==> src/rtl/debounce_pkg.sv <==
// Shared definitions for the switch debouncer and related input-conditioning stages.
package debounce_pkg;

  // Filter FSM states; the MSB doubles as the debounced level.
  typedef enum logic [1:0] {
    ZERO  = 2'b00,
    WAIT1 = 2'b01,
    ONE   = 2'b10,
    WAIT0 = 2'b11
  } db_state_t;

  // Short stability window used for simulation builds.
  localparam int unsigned SIM_STABLE_CNT = 4;

  // Debounced level presented while the FSM sits in a given state.
  function automatic logic level_of(input db_state_t s);
    return (s == ONE) || (s == WAIT0);
  endfunction

endpackage

==> src/rtl/sync_2ff.sv <==
// Two-flop synchroniser for a single asynchronous input bit.
module sync_2ff (
  input  logic clk,
  input  logic rst,
  input  logic d,
  output logic q
);

  logic meta;

  // First flop may go metastable; second flop gives it a cycle to settle.
  always_ff @(posedge clk or negedge rst) begin
    if (!rst) begin
      meta <= 1'b0;
      q    <= 1'b0;
    end else begin
      meta <= d;
      q    <= meta;
    end
  end

endmodule

==> src/rtl/switch_debouncer.sv <==
// Debounces a raw mechanical switch: synchronise, require a stable run of
// STABLE_CNT cycles before changing level, and emit one-cycle rise/fall ticks.
module switch_debouncer
  import debounce_pkg::*;
#(
  parameter int unsigned STABLE_CNT = 1_000_000
) (
  input  logic clk,
  input  logic rst,
  input  logic sw,
  output logic db_level,
  output logic db_rise,
  output logic db_fall
);

  localparam int unsigned CNT_W = $clog2(STABLE_CNT);
  localparam logic [CNT_W-1:0] CNT_LAST = CNT_W'(STABLE_CNT - 1);

  logic             sw_s;
  db_state_t        state, state_nxt;
  logic [CNT_W-1:0] cnt, cnt_nxt;
  logic             rise_nxt, fall_nxt;

  sync_2ff u_sync (
    .clk (clk),
    .rst (rst),
    .d   (sw),
    .q   (sw_s)
  );

  // State and stability counter registers.
  always_ff @(posedge clk or negedge rst) begin
    if (!rst) begin
      state <= ZERO;
      cnt   <= '0;
    end else begin
      state <= state_nxt;
      cnt   <= cnt_nxt;
    end
  end

  // Next-state logic; the terminal compare leaves WAIT before cnt can wrap.
  always_comb begin
    state_nxt = state;
    cnt_nxt   = cnt;
    case (state)
      ZERO: begin
        if (sw_s) begin
          state_nxt = WAIT1;
          cnt_nxt   = '0;
        end
      end
      WAIT1: begin
        if (!sw_s) begin
          state_nxt = ZERO;
          cnt_nxt   = '0;
        end else if (cnt == CNT_LAST) begin
          state_nxt = ONE;
        end else begin
          cnt_nxt = cnt + CNT_W'(1);
        end
      end
      ONE: begin
        if (!sw_s) begin
          state_nxt = WAIT0;
          cnt_nxt   = '0;
        end
      end
      WAIT0: begin
        if (sw_s) begin
          state_nxt = ONE;
          cnt_nxt   = '0;
        end else if (cnt == CNT_LAST) begin
          state_nxt = ZERO;
        end else begin
          cnt_nxt = cnt + CNT_W'(1);
        end
      end
      default: begin
        state_nxt = ZERO;
        cnt_nxt   = '0;
      end
    endcase
  end

  // Ticks fire only on completed WAIT transitions, never on bounce-back.
  always_comb begin
    rise_nxt = (state == WAIT1) && (state_nxt == ONE);
    fall_nxt = (state == WAIT0) && (state_nxt == ZERO);
  end

  // Registered outputs, computed from next state so they align with the state change.
  always_ff @(posedge clk or negedge rst) begin
    if (!rst) begin
      db_level <= 1'b0;
      db_rise  <= 1'b0;
      db_fall  <= 1'b0;
    end else begin
      db_level <= level_of(state_nxt);
      db_rise  <= rise_nxt;
      db_fall  <= fall_nxt;
    end
  end

endmodule

==> config.mk <==
export PLATFORM = asap7
export DESIGN_NAME = switch_debouncer
export DESIGN_NICKNAME = d
export VERILOG_FILES = /design/src/rtl/debounce_pkg.sv /design/src/rtl/sync_2ff.sv /design/src/rtl/switch_debouncer.sv
export SDC_FILE = /design/constraint.sdc
export NUM_CORES = 1
export LEC_CHECK = 0
export ABC_CLOCK_PERIOD_IN_PS = 448
export BUFFER_PORTS_ARGS = -buffer_cell BUFx4_ASAP7_75t_R
export CAP_MARGIN = 20
export CELL_PAD_IN_SITES_DETAIL_PLACEMENT = 0
export CELL_PAD_IN_SITES_GLOBAL_PLACEMENT = 1
export CORE_AREA = 1 1 7.7 7.9
export CORNER = BC
export DETAILED_ROUTE_END_ITERATION = 8
export DIE_AREA = 0 0 8.7 8.9
export GPL_ROUTABILITY_DRIVEN = 0
export GPL_TIMING_DRIVEN = 0
export PLACE_DENSITY_LB_ADDON = 0.1
export SLEW_MARGIN = 20
export SYNTH_ARGS = -nofsm -noshare
export SYNTH_HDL_FRONTEND = slang
export SYNTH_SLANG_ARGS = --single-unit
==> constraint.sdc <==
# times in ps, capacitances in fF
create_clock -name clk -period 448 [get_ports clk]
set_input_delay 22.4 -clock clk [delete_from_list [all_inputs] [get_ports clk]]
set_output_delay 22.4 -clock clk [all_outputs]
set_load 5 [all_outputs]
# Yosys cells after proc, flatten, opt, wreduce, memory -nomap -nowiden
# Cells that the tools add are included.
[classes]
n_addsub = 1
n_mul = 0
n_div = 0
n_lt_le_gt_ge = 0
eq_ne = 8
shifts = 0
mux = 13
bitwise = 0
n_reduce_logical = 6
[ops]
columns = ["cell", "n"]
rows = [
  ["two-way mux 20 bit", 5],
  ["case mux 20 bit (4 select lines)", 1],
  ["adder 20 x 1 -> 20 bit, second input constant", 1],
  ["== test 20 bit, second input constant", 1],
  ["two-way mux 2 bit", 6],
  ["== test 2 bit, second input constant", 4],
  ["case mux 2 bit (4 select lines)", 1],
  ["logical NOT 2 bit", 2],
  ["== test 2 x 1 -> 1 bit, second input constant", 1],
  ["logical AND 1 bit", 2],
  ["!= test 2 x 1 -> 1 bit, second input constant", 1],
  ["!= test 2 bit, second input constant", 1],
  ["AND reduction 2 bit", 1],
  ["logical OR 1 bit", 1],
]
[word_totals]
register_bits = 27
latch_bits = 0
ram_bits = 0
mem_bits_ro = 0
input_bits = 3
out_inout_bits = 3
word_cells = 35
n_memories = 0

# Depth between registers and ports, before layout
# Gate-level depths: netlist of the first run.
[logic_depth]
ltp_word = 6
mapped_depth = 6
mapped_depth_nobuf = 4

# Hierarchy
# Synthesis of the first run repeated with hierarchy kept, for this count alone.
[hier_totals]
hier_cells = 158
area_unflattened_um2 = 23.007
[modules_own_cells]
columns = ["module", "n_inst", "cells_per_inst", "area_per_inst_um2", "seq_area_each_um2"]
rows = [
  ["switch_debouncer", 1, 153, 22.060, 9.098],
  ["sync_2ff", 1, 5, 0.948, 0.758],
]

# Worst setup path before layout of the first run
# OpenSTA, ideal clock, no wires.
[synth_path]
path_kind = "flip-flop to flip-flop"
from = "register cnt[0]"
to = "register cnt[14]"
setup_time_ps = 15.1
arrival_ps = 178.4
setup_slack_ps = 254.5
stages_incl_launch_ff = 6
n_path_buf = 1
period_less_slack_ps = 193.5
path_cell_list = "DFFASRHQNx1 > OR4x1 > BUFx2 > OR3x1 > OR4x1 > AOI21x1"
[synth_via]
elab_chain_len = 4
word_cells_on_any_way = 6
cone_classes = "add/sub: 1; eq/ne: 1; mux: 4"
[synth_rtl]
columns = ["item", "line", "source"]
rows = [
  ["from (decl)", "switch_debouncer.sv:21", "logic [CNT_W-1:0] cnt, cnt_nxt;"],
  ["from (signal assigned)", "switch_debouncer.sv:38", "cnt <= cnt_nxt;"],
  ["adder 20 x 1 -> 20 bit / == test 20 bit (equally long branches)", "n/a", ""],
  ["two-way mux 20 bit (*)", "switch_debouncer.sv:57, switch_debouncer.sv:73", ""],
  ["two-way mux 20 bit (on tied branches)", "switch_debouncer.sv:70, switch_debouncer.sv:54", ""],
  ["case mux 20 bit (4 select lines) (*)", "switch_debouncer.sv:46", "case (state)"],
]
# Every way passes the cells marked *; elsewhere a longest branch is shown, timed or not.
# A chain may end at the register's enable or synchronous reset.

# Final worst setup path of the first run
# Ends and elaborated chain as after synthesis.

==> qor.yml, run 1 <==
syn2layout_area_growth_pct: 16.3
synth_most_common_cell: "DFFASRHQNx1"
postPlaceCellArea_um2: 26.6
grt_usage_pct: 6.93
synthTopCellsByArea: "DFFASRHQNx1 (42%), OR4x1 (3.9%), OAI21x1 (3.5%)"
grt_overflow_total: 0
cts.htree.levels: 1
slew_viol_final: 0
fin_skew_ps: 3.15
slowest_stage: "DFFASRHQNx1"
antenna_cells: 0
cts_tree: "built"
synth_ff_type: "DFFASRHQNx1"
drtPass1Iterations: 3
relSlewSlack_pct: 80.0
clock_sinks: 26
wl_m4_um: 25
crit_arrival_ps: 242
finalNetCount: 203
port_buffers: 5
status: "finished, final reports clean"
cts-root-buf: "BUFx2"
tns_ps: 0
die_w_um: 8.70
critPathTopFamily: "simple AND/OR/NAND/NOR gates"
final_cell_area_um2: 27.3
fin_total_pwr_uw: 114
avgSynthCellArea_um2: 0.147
synth_cell_types: 33
synth_area_um2: 23.5
drive_gt1_share_pct: 27.1
clock_path_buffers: 2
path_cells: "OR4x1, BUFx2, OR3x1, OR4x1, AOI21x1"
finalWirelength_um: 421
yosys.area.top_type: "DFFASRHQNx1"
routedLengthm2_um: 176
critPathMaxStageDelay_ps: 61
route.m3.wl_um: 212
core_area_um2: 44.8
required_ps: 473
vdd_drop_max_v: 0.00111
tightest_slew_ps: 64.0
synthCells: 160
fin_ws_ps: 231
p_leak_nw: 12.6
clkLatencyLatePin_ps: 38
dieArea_um2: 77.4
finalHoldViolations: 0
powerDensity_nw_per_um2: 4180
fmax_ghz: 4.60
yosysWarnings: 1
synth_common_cells: "DFFASRHQNx1 (26), INVx1 (17), BUFx2 (9), OR4x1 (9), OR3x1 (8)"
ant_nets: 0
dp_worst_setup_slack_ps: 239
endpoint_kind: "register"
rows: 25
crit_fanout: 10
wire_per_inst_um: 1.69
numCtsBuffers: 3
startpoint_type: "register"
synth-seq-cells: 26
drv_cap: 0
pin_count: 6
grt_pass1_vias: 1490
drc: 0
avgViaCountPerCell: 6.77
rsz0062_at_grt: "false"
cp_common_cell: "OR4x1"
hpwl_um: 291
synthArstFlopShare_pct: 100
start_util_pct: 52.4
hold_path_class: "in2reg"
period_minus_slack_ps: 217
synth_top_area_share_pct: 42.0
timing.final.crit_share_pct: 48.5
die_y_um: 8.90
grt_pass1_wl_um: 693
synth_seq_area_share_pct: 42.0
setup_viol: 0
worstSetupPathType: "reg2reg"
crit_buf_inv: 1
clk_pin_slew_worst_paths_ps: 32
vias: 1685
grt_max_degree: 27
initialDrtViolationCount: 51
-- registers in the layout, indices dropped and copies added, names as in the netlist --
name	cells
state	1
db_fall	1
db_level	1
u_sync.q	1
u_sync.meta	1
cnt	20
db_rise	1
-- per-stage QoR --
step | hold WS [ps] | util (%) | std cells
CTS | 9.64 | 60.9 | 249
detailed placement | 28.8 | 59.2 | 240
floorplan | 5.50 | - | 185
finish | 10.5 | 60.9 | 249
global placement | 28.6 | 59.2 | 240
global route | 8.21 | 60.9 | 249
-- tightest hold or removal path: cells and delay by family --
kind                   cells  cell delay, ps
buffers and inverters      3              40
-- path summary, 6_finish.rpt --
path	from	endpoint	slack, ps	cells after the start
max reg2reg	cnt[0]	cnt[14]	231	5
min	sw	u_sync.meta	10	3
max in group asynchronous	rst	cnt[12]	401	4
min reg2reg	u_sync.meta	u_sync.q	32	1
min in group asynchronous	rst	cnt[13]	10	3
max	cnt[0]	cnt[14]	231	5
-- power breakdown --
part           leakage [nW]  internal (mW)  switching, mW  total [mW]
Clock                 0.283         0.0193         0.0267      0.0460
Sequential             2.65         0.0512        0.00138      0.0526
Combinational          9.64        0.00551         0.0101      0.0156
Total                  12.6         0.0760         0.0382       0.114
-- area by class of cell --
class | count | area, um^2
Inverter | 17 | 0.744
Multi-Input combinational cell | 104 | 11.8
Sequential cell | 26 | 9.86
Fill cell | 241 | 17.5
Tie cell | 26 | 1.14
Timing Repair Buffer | 10 | 0.875
Buffer | 12 | 1.06
Clock buffer | 4 | 0.394
Tap cell | 50 | 1.46
-- cell usage in the layout (no fill, tap or decap), drive strengths merged --
cell type  count
OR2            5
NOR3           3
AND2           6
AO211          1
AND5           3
AND3           4
OR3            9
XNOR2          2
BUF           26
INV           17
AND4           3
AOI21          5
AOI22          1
NOR2           6
OAI21          7
OA211          2
XOR2           1
OA21           6
OR4            9
AO32           4
AO221          1
NAND2          6
AO21           7
AO22           1
DFFASRHQN     26
TIEHI         26
AO31           3
AOI211         3
OR5            6
-- layer usage --
metal  GRT usage [%]  vias to the layer above  share of wire (%)
M4              1.16                        7                5.9
M1                 -                      630                  -
M6                 0                        0                  0
M7                 0                        -                  0
M2              16.9                      955                 42
M3              13.8                       93                 50
M5              1.64                        0                1.7
-- cells by family (layout without fill, tap and decap cells) --
kind of cell / after synthesis / after routing / synth area share (%)
AOI/OAI and AO/OA: 41 / 41 / 22.2
xor gates and xnor gates: 3 / 3 / 2.05
DFF: 26 / 26 / 42.0
other: 1 / 26 / 0.186
buffers and inverters: 29 / 43 / 7.70
and+or+nand+nor: 60 / 60 / 25.9
-- timing repair --
| action | 4_1_cts | 5_1_grt |
|---|---|---|
| endpoints found under the setup margin | 0 | 0 |
| hold buffers | 5 | 0 |
| hold endpoints to repair | 27 | 0 |
| setup buffers | 0 | 0 |
| gates resized for setup | 0 | 0 |
No activity file was read; power rests on OpenSTA's default activity.
==> run 2, diff against run 1 <==
--- a/config.mk
+++ b/config.mk
@@ -5,15 +5,15 @@
 export SDC_FILE = /design/constraint.sdc
 export NUM_CORES = 1
 export LEC_CHECK = 0
-export ABC_CLOCK_PERIOD_IN_PS = 448
+export ABC_CLOCK_PERIOD_IN_PS = 220
 export BUFFER_PORTS_ARGS = -buffer_cell BUFx4_ASAP7_75t_R
 export CAP_MARGIN = 20
 export CELL_PAD_IN_SITES_DETAIL_PLACEMENT = 0
 export CELL_PAD_IN_SITES_GLOBAL_PLACEMENT = 1
-export CORE_AREA = 1 1 7.7 7.9
+export CORE_AREA = 1 1 8 8.2
 export CORNER = BC
 export DETAILED_ROUTE_END_ITERATION = 8
-export DIE_AREA = 0 0 8.7 8.9
+export DIE_AREA = 0 0 9 9.2
 export GPL_ROUTABILITY_DRIVEN = 0
 export GPL_TIMING_DRIVEN = 0
 export PLACE_DENSITY_LB_ADDON = 0.1
==> constraint.sdc (replaced) <==
# times in ps, capacitances in fF
create_clock -name clk -period 220 [get_ports clk]
set_input_delay 11 -clock clk [delete_from_list [all_inputs] [get_ports clk]]
set_output_delay 11 -clock clk [all_outputs]
set_load 5 [all_outputs]
==> run 2 against run 1 <==
  * Sequential power up 100%
  * Sequential share of layout area down 0.17 points
  * Routed wire length increased by 2.9%
  * Non-clock buffer count increased by 2
  * Critical endpoint unchanged
  * Largest cell class unchanged
  * Largest power group unchanged
==> qor.yml, run 2 (synthesis gave the netlist of run 1 again) <==
initialDrtViolationCount: 42  # -18%
vias: 1689  # +0.24%
clock_path_buffers: 2  # unchanged
powerDensity_nw_per_um2: 8060  # +93%
numCtsBuffers: 3  # unchanged
regMostFlops: "cnt"
timing.reg2reg.setup_slack_ps: 6  # -225 ps
ant_nets: 0  # unchanged
tightest_slew_ps: 86.4  # +22.4 ps
final_cell_mix: "DFFASRHQNx1 (26), TIEHIx1 (26), INVx1 (17), BUFx2 (17), OR4x1 (9)"
fmax_ghz: 4.67  # +1.5%
grt_overflow_total: 0  # unchanged
clock_sinks: 26  # unchanged
syn2layout_area_growth_pct: 16.8
finalNetCount: 205  # +0.99%
hold_path_class: "in2async"
slew_viol_final: 0  # unchanged
relSlewSlack_pct: 73.0  # -7.0 points
period_minus_slack_ps: 214  # -3.21 ps
drc: 0  # unchanged
r2r_cells: 5  # unchanged
dp_worst_setup_slack_ps: 10.0  # -229 ps
vdd_drop_max_v: 0.00251  # +130%
wire_per_inst_um: 1.71  # +1.2%
crit_arrival_ps: 240  # -2 ps
p_leak_nw: 12.7  # +0.72%
die_y_um: 9.20  # +3.4%
fin_skew_ps: 4.15  # +0.999 ps
cts.htree.levels: 1  # unchanged
timing.final.crit_share_pct: 97.3  # +49 points
worstSetupPathType: "reg2reg"
endpoint_kind: "register"
rows: 26  # +4.0%
clkLatencyLatePin_ps: 39  # +2 ps
cts-root-buf: "BUFx2"
cts_tree: "built"
drive_gt1_share_pct: 27.9  # +0.73 points
core_area_um2: 48.9  # +9.1%
port_buffers: 5  # unchanged
finalHoldViolations: 0  # unchanged
die_w_um: 9  # +3.4%
largest_reg_flops: 20  # unchanged
rsz0062_at_grt: "false"
fin_ws_ps: 5.95  # -225 ps
startpoint_type: "register"
required_ps: 246  # -226 ps
status: "finished, final reports clean"
antenna_cells: 0  # unchanged
pin_count: 6  # unchanged
drtPass1Iterations: 2  # -1
clk_pin_slew_worst_paths_ps: 35  # +3 ps
grt_usage_pct: 6.77  # -0.16 points
hpwl_um: 298  # +2.6%
start_util_pct: 48.0  # -4.4 points
grt_max_degree: 27  # unchanged
drv_cap: 0  # unchanged
avgViaCountPerCell: 6.68  # -1.3%
setup_viol: 0  # unchanged
finalWirelength_um: 433  # +2.9%
tns_ps: 0  # unchanged
crit_fanout: 10  # unchanged
grt_pass1_wl_um: 722  # +4.2%
dieArea_um2: 82.8  # +6.9%
grt_pass1_vias: 1585  # +6.4%
[run 2: cell types whose count changed in the layout (fill, tap and decap cells not counted), sizes merged]
cell and change:
BUF +1, INV +1
[run 2: report_power, final]
group	internal, mW	leakage [nW]	switching (mW)
clock	0.0216	0.179	0.0587
combinational	0.0126	9.84	0.0215
sequential	0.104	2.65	0.00240
total	0.139	12.7	0.0826
[run 2: worst paths after layout]
path	from	to
max	cnt[1]	cnt[14]
min	rst	cnt[12]
max reg2reg	cnt[1]	cnt[14]
min reg2reg	u_sync.meta	u_sync.q
max in group asynchronous	rst	cnt[4]
min in group clk	sw	u_sync.meta
[run 2: layer usage]
metal	track usage (%)	wire [um]	up-vias
M1	-	-	634
M2	16.1	169	953
M3	14.1	224	95
M4	1.12	33	7
M5	1.47	5	0
M6	0	0	0
M7	0	0	-
[run 2: repair_timing]
| item | CTS | global route |
|---|---|---|
| endpoints found under the setup margin | 0 | 1 |
| hold endpoints to repair | 27 | 0 |
| setup buffers | 0 | 2 |
| resized for setup | 0 | 0 |
| hold buffers | 5 | 0 |
[run 2: cell type report]
| type | count | area, um^2 |
|---|---|---|
| clock buffers | 3 | 0.219 |
| flip-flops and latches | 26 | 9.86 |
| well taps | 52 | 1.52 |
| fillers | 251 | 21.5 |
| repair buffers | 12 | 1.05 |
| plain buffers | 12 | 1.06 |
| clock inverters | 1 | 0.0729 |
| multi-input cells | 104 | 11.8 |
| inverters | 17 | 0.744 |
| tie cells | 26 | 1.14 |
[run 2: worst max-delay path: stages, from the launching register on]
cell         delay, ps
DFFASRHQNx1         58
OR4x1               44
BUFx2               31
OR3x1               26
OR4x1               29
AOI21x1              9
[run 2: stage by stage]
stage                     area [um^2]  hold slack, ps  power (mW)  util (%)  cells
after global routing             27.4            8.79       0.228      56.1    253
after floorplan                  24.6           -5.90       0.133         -    185
after global placement           26.6            17.2       0.140      54.4    242
after CTS                        27.3            7.85       0.221      55.8    251
after detailed placement         26.6            17.3       0.140      54.4    242
final                            27.4            7.10       0.221      56.1    253
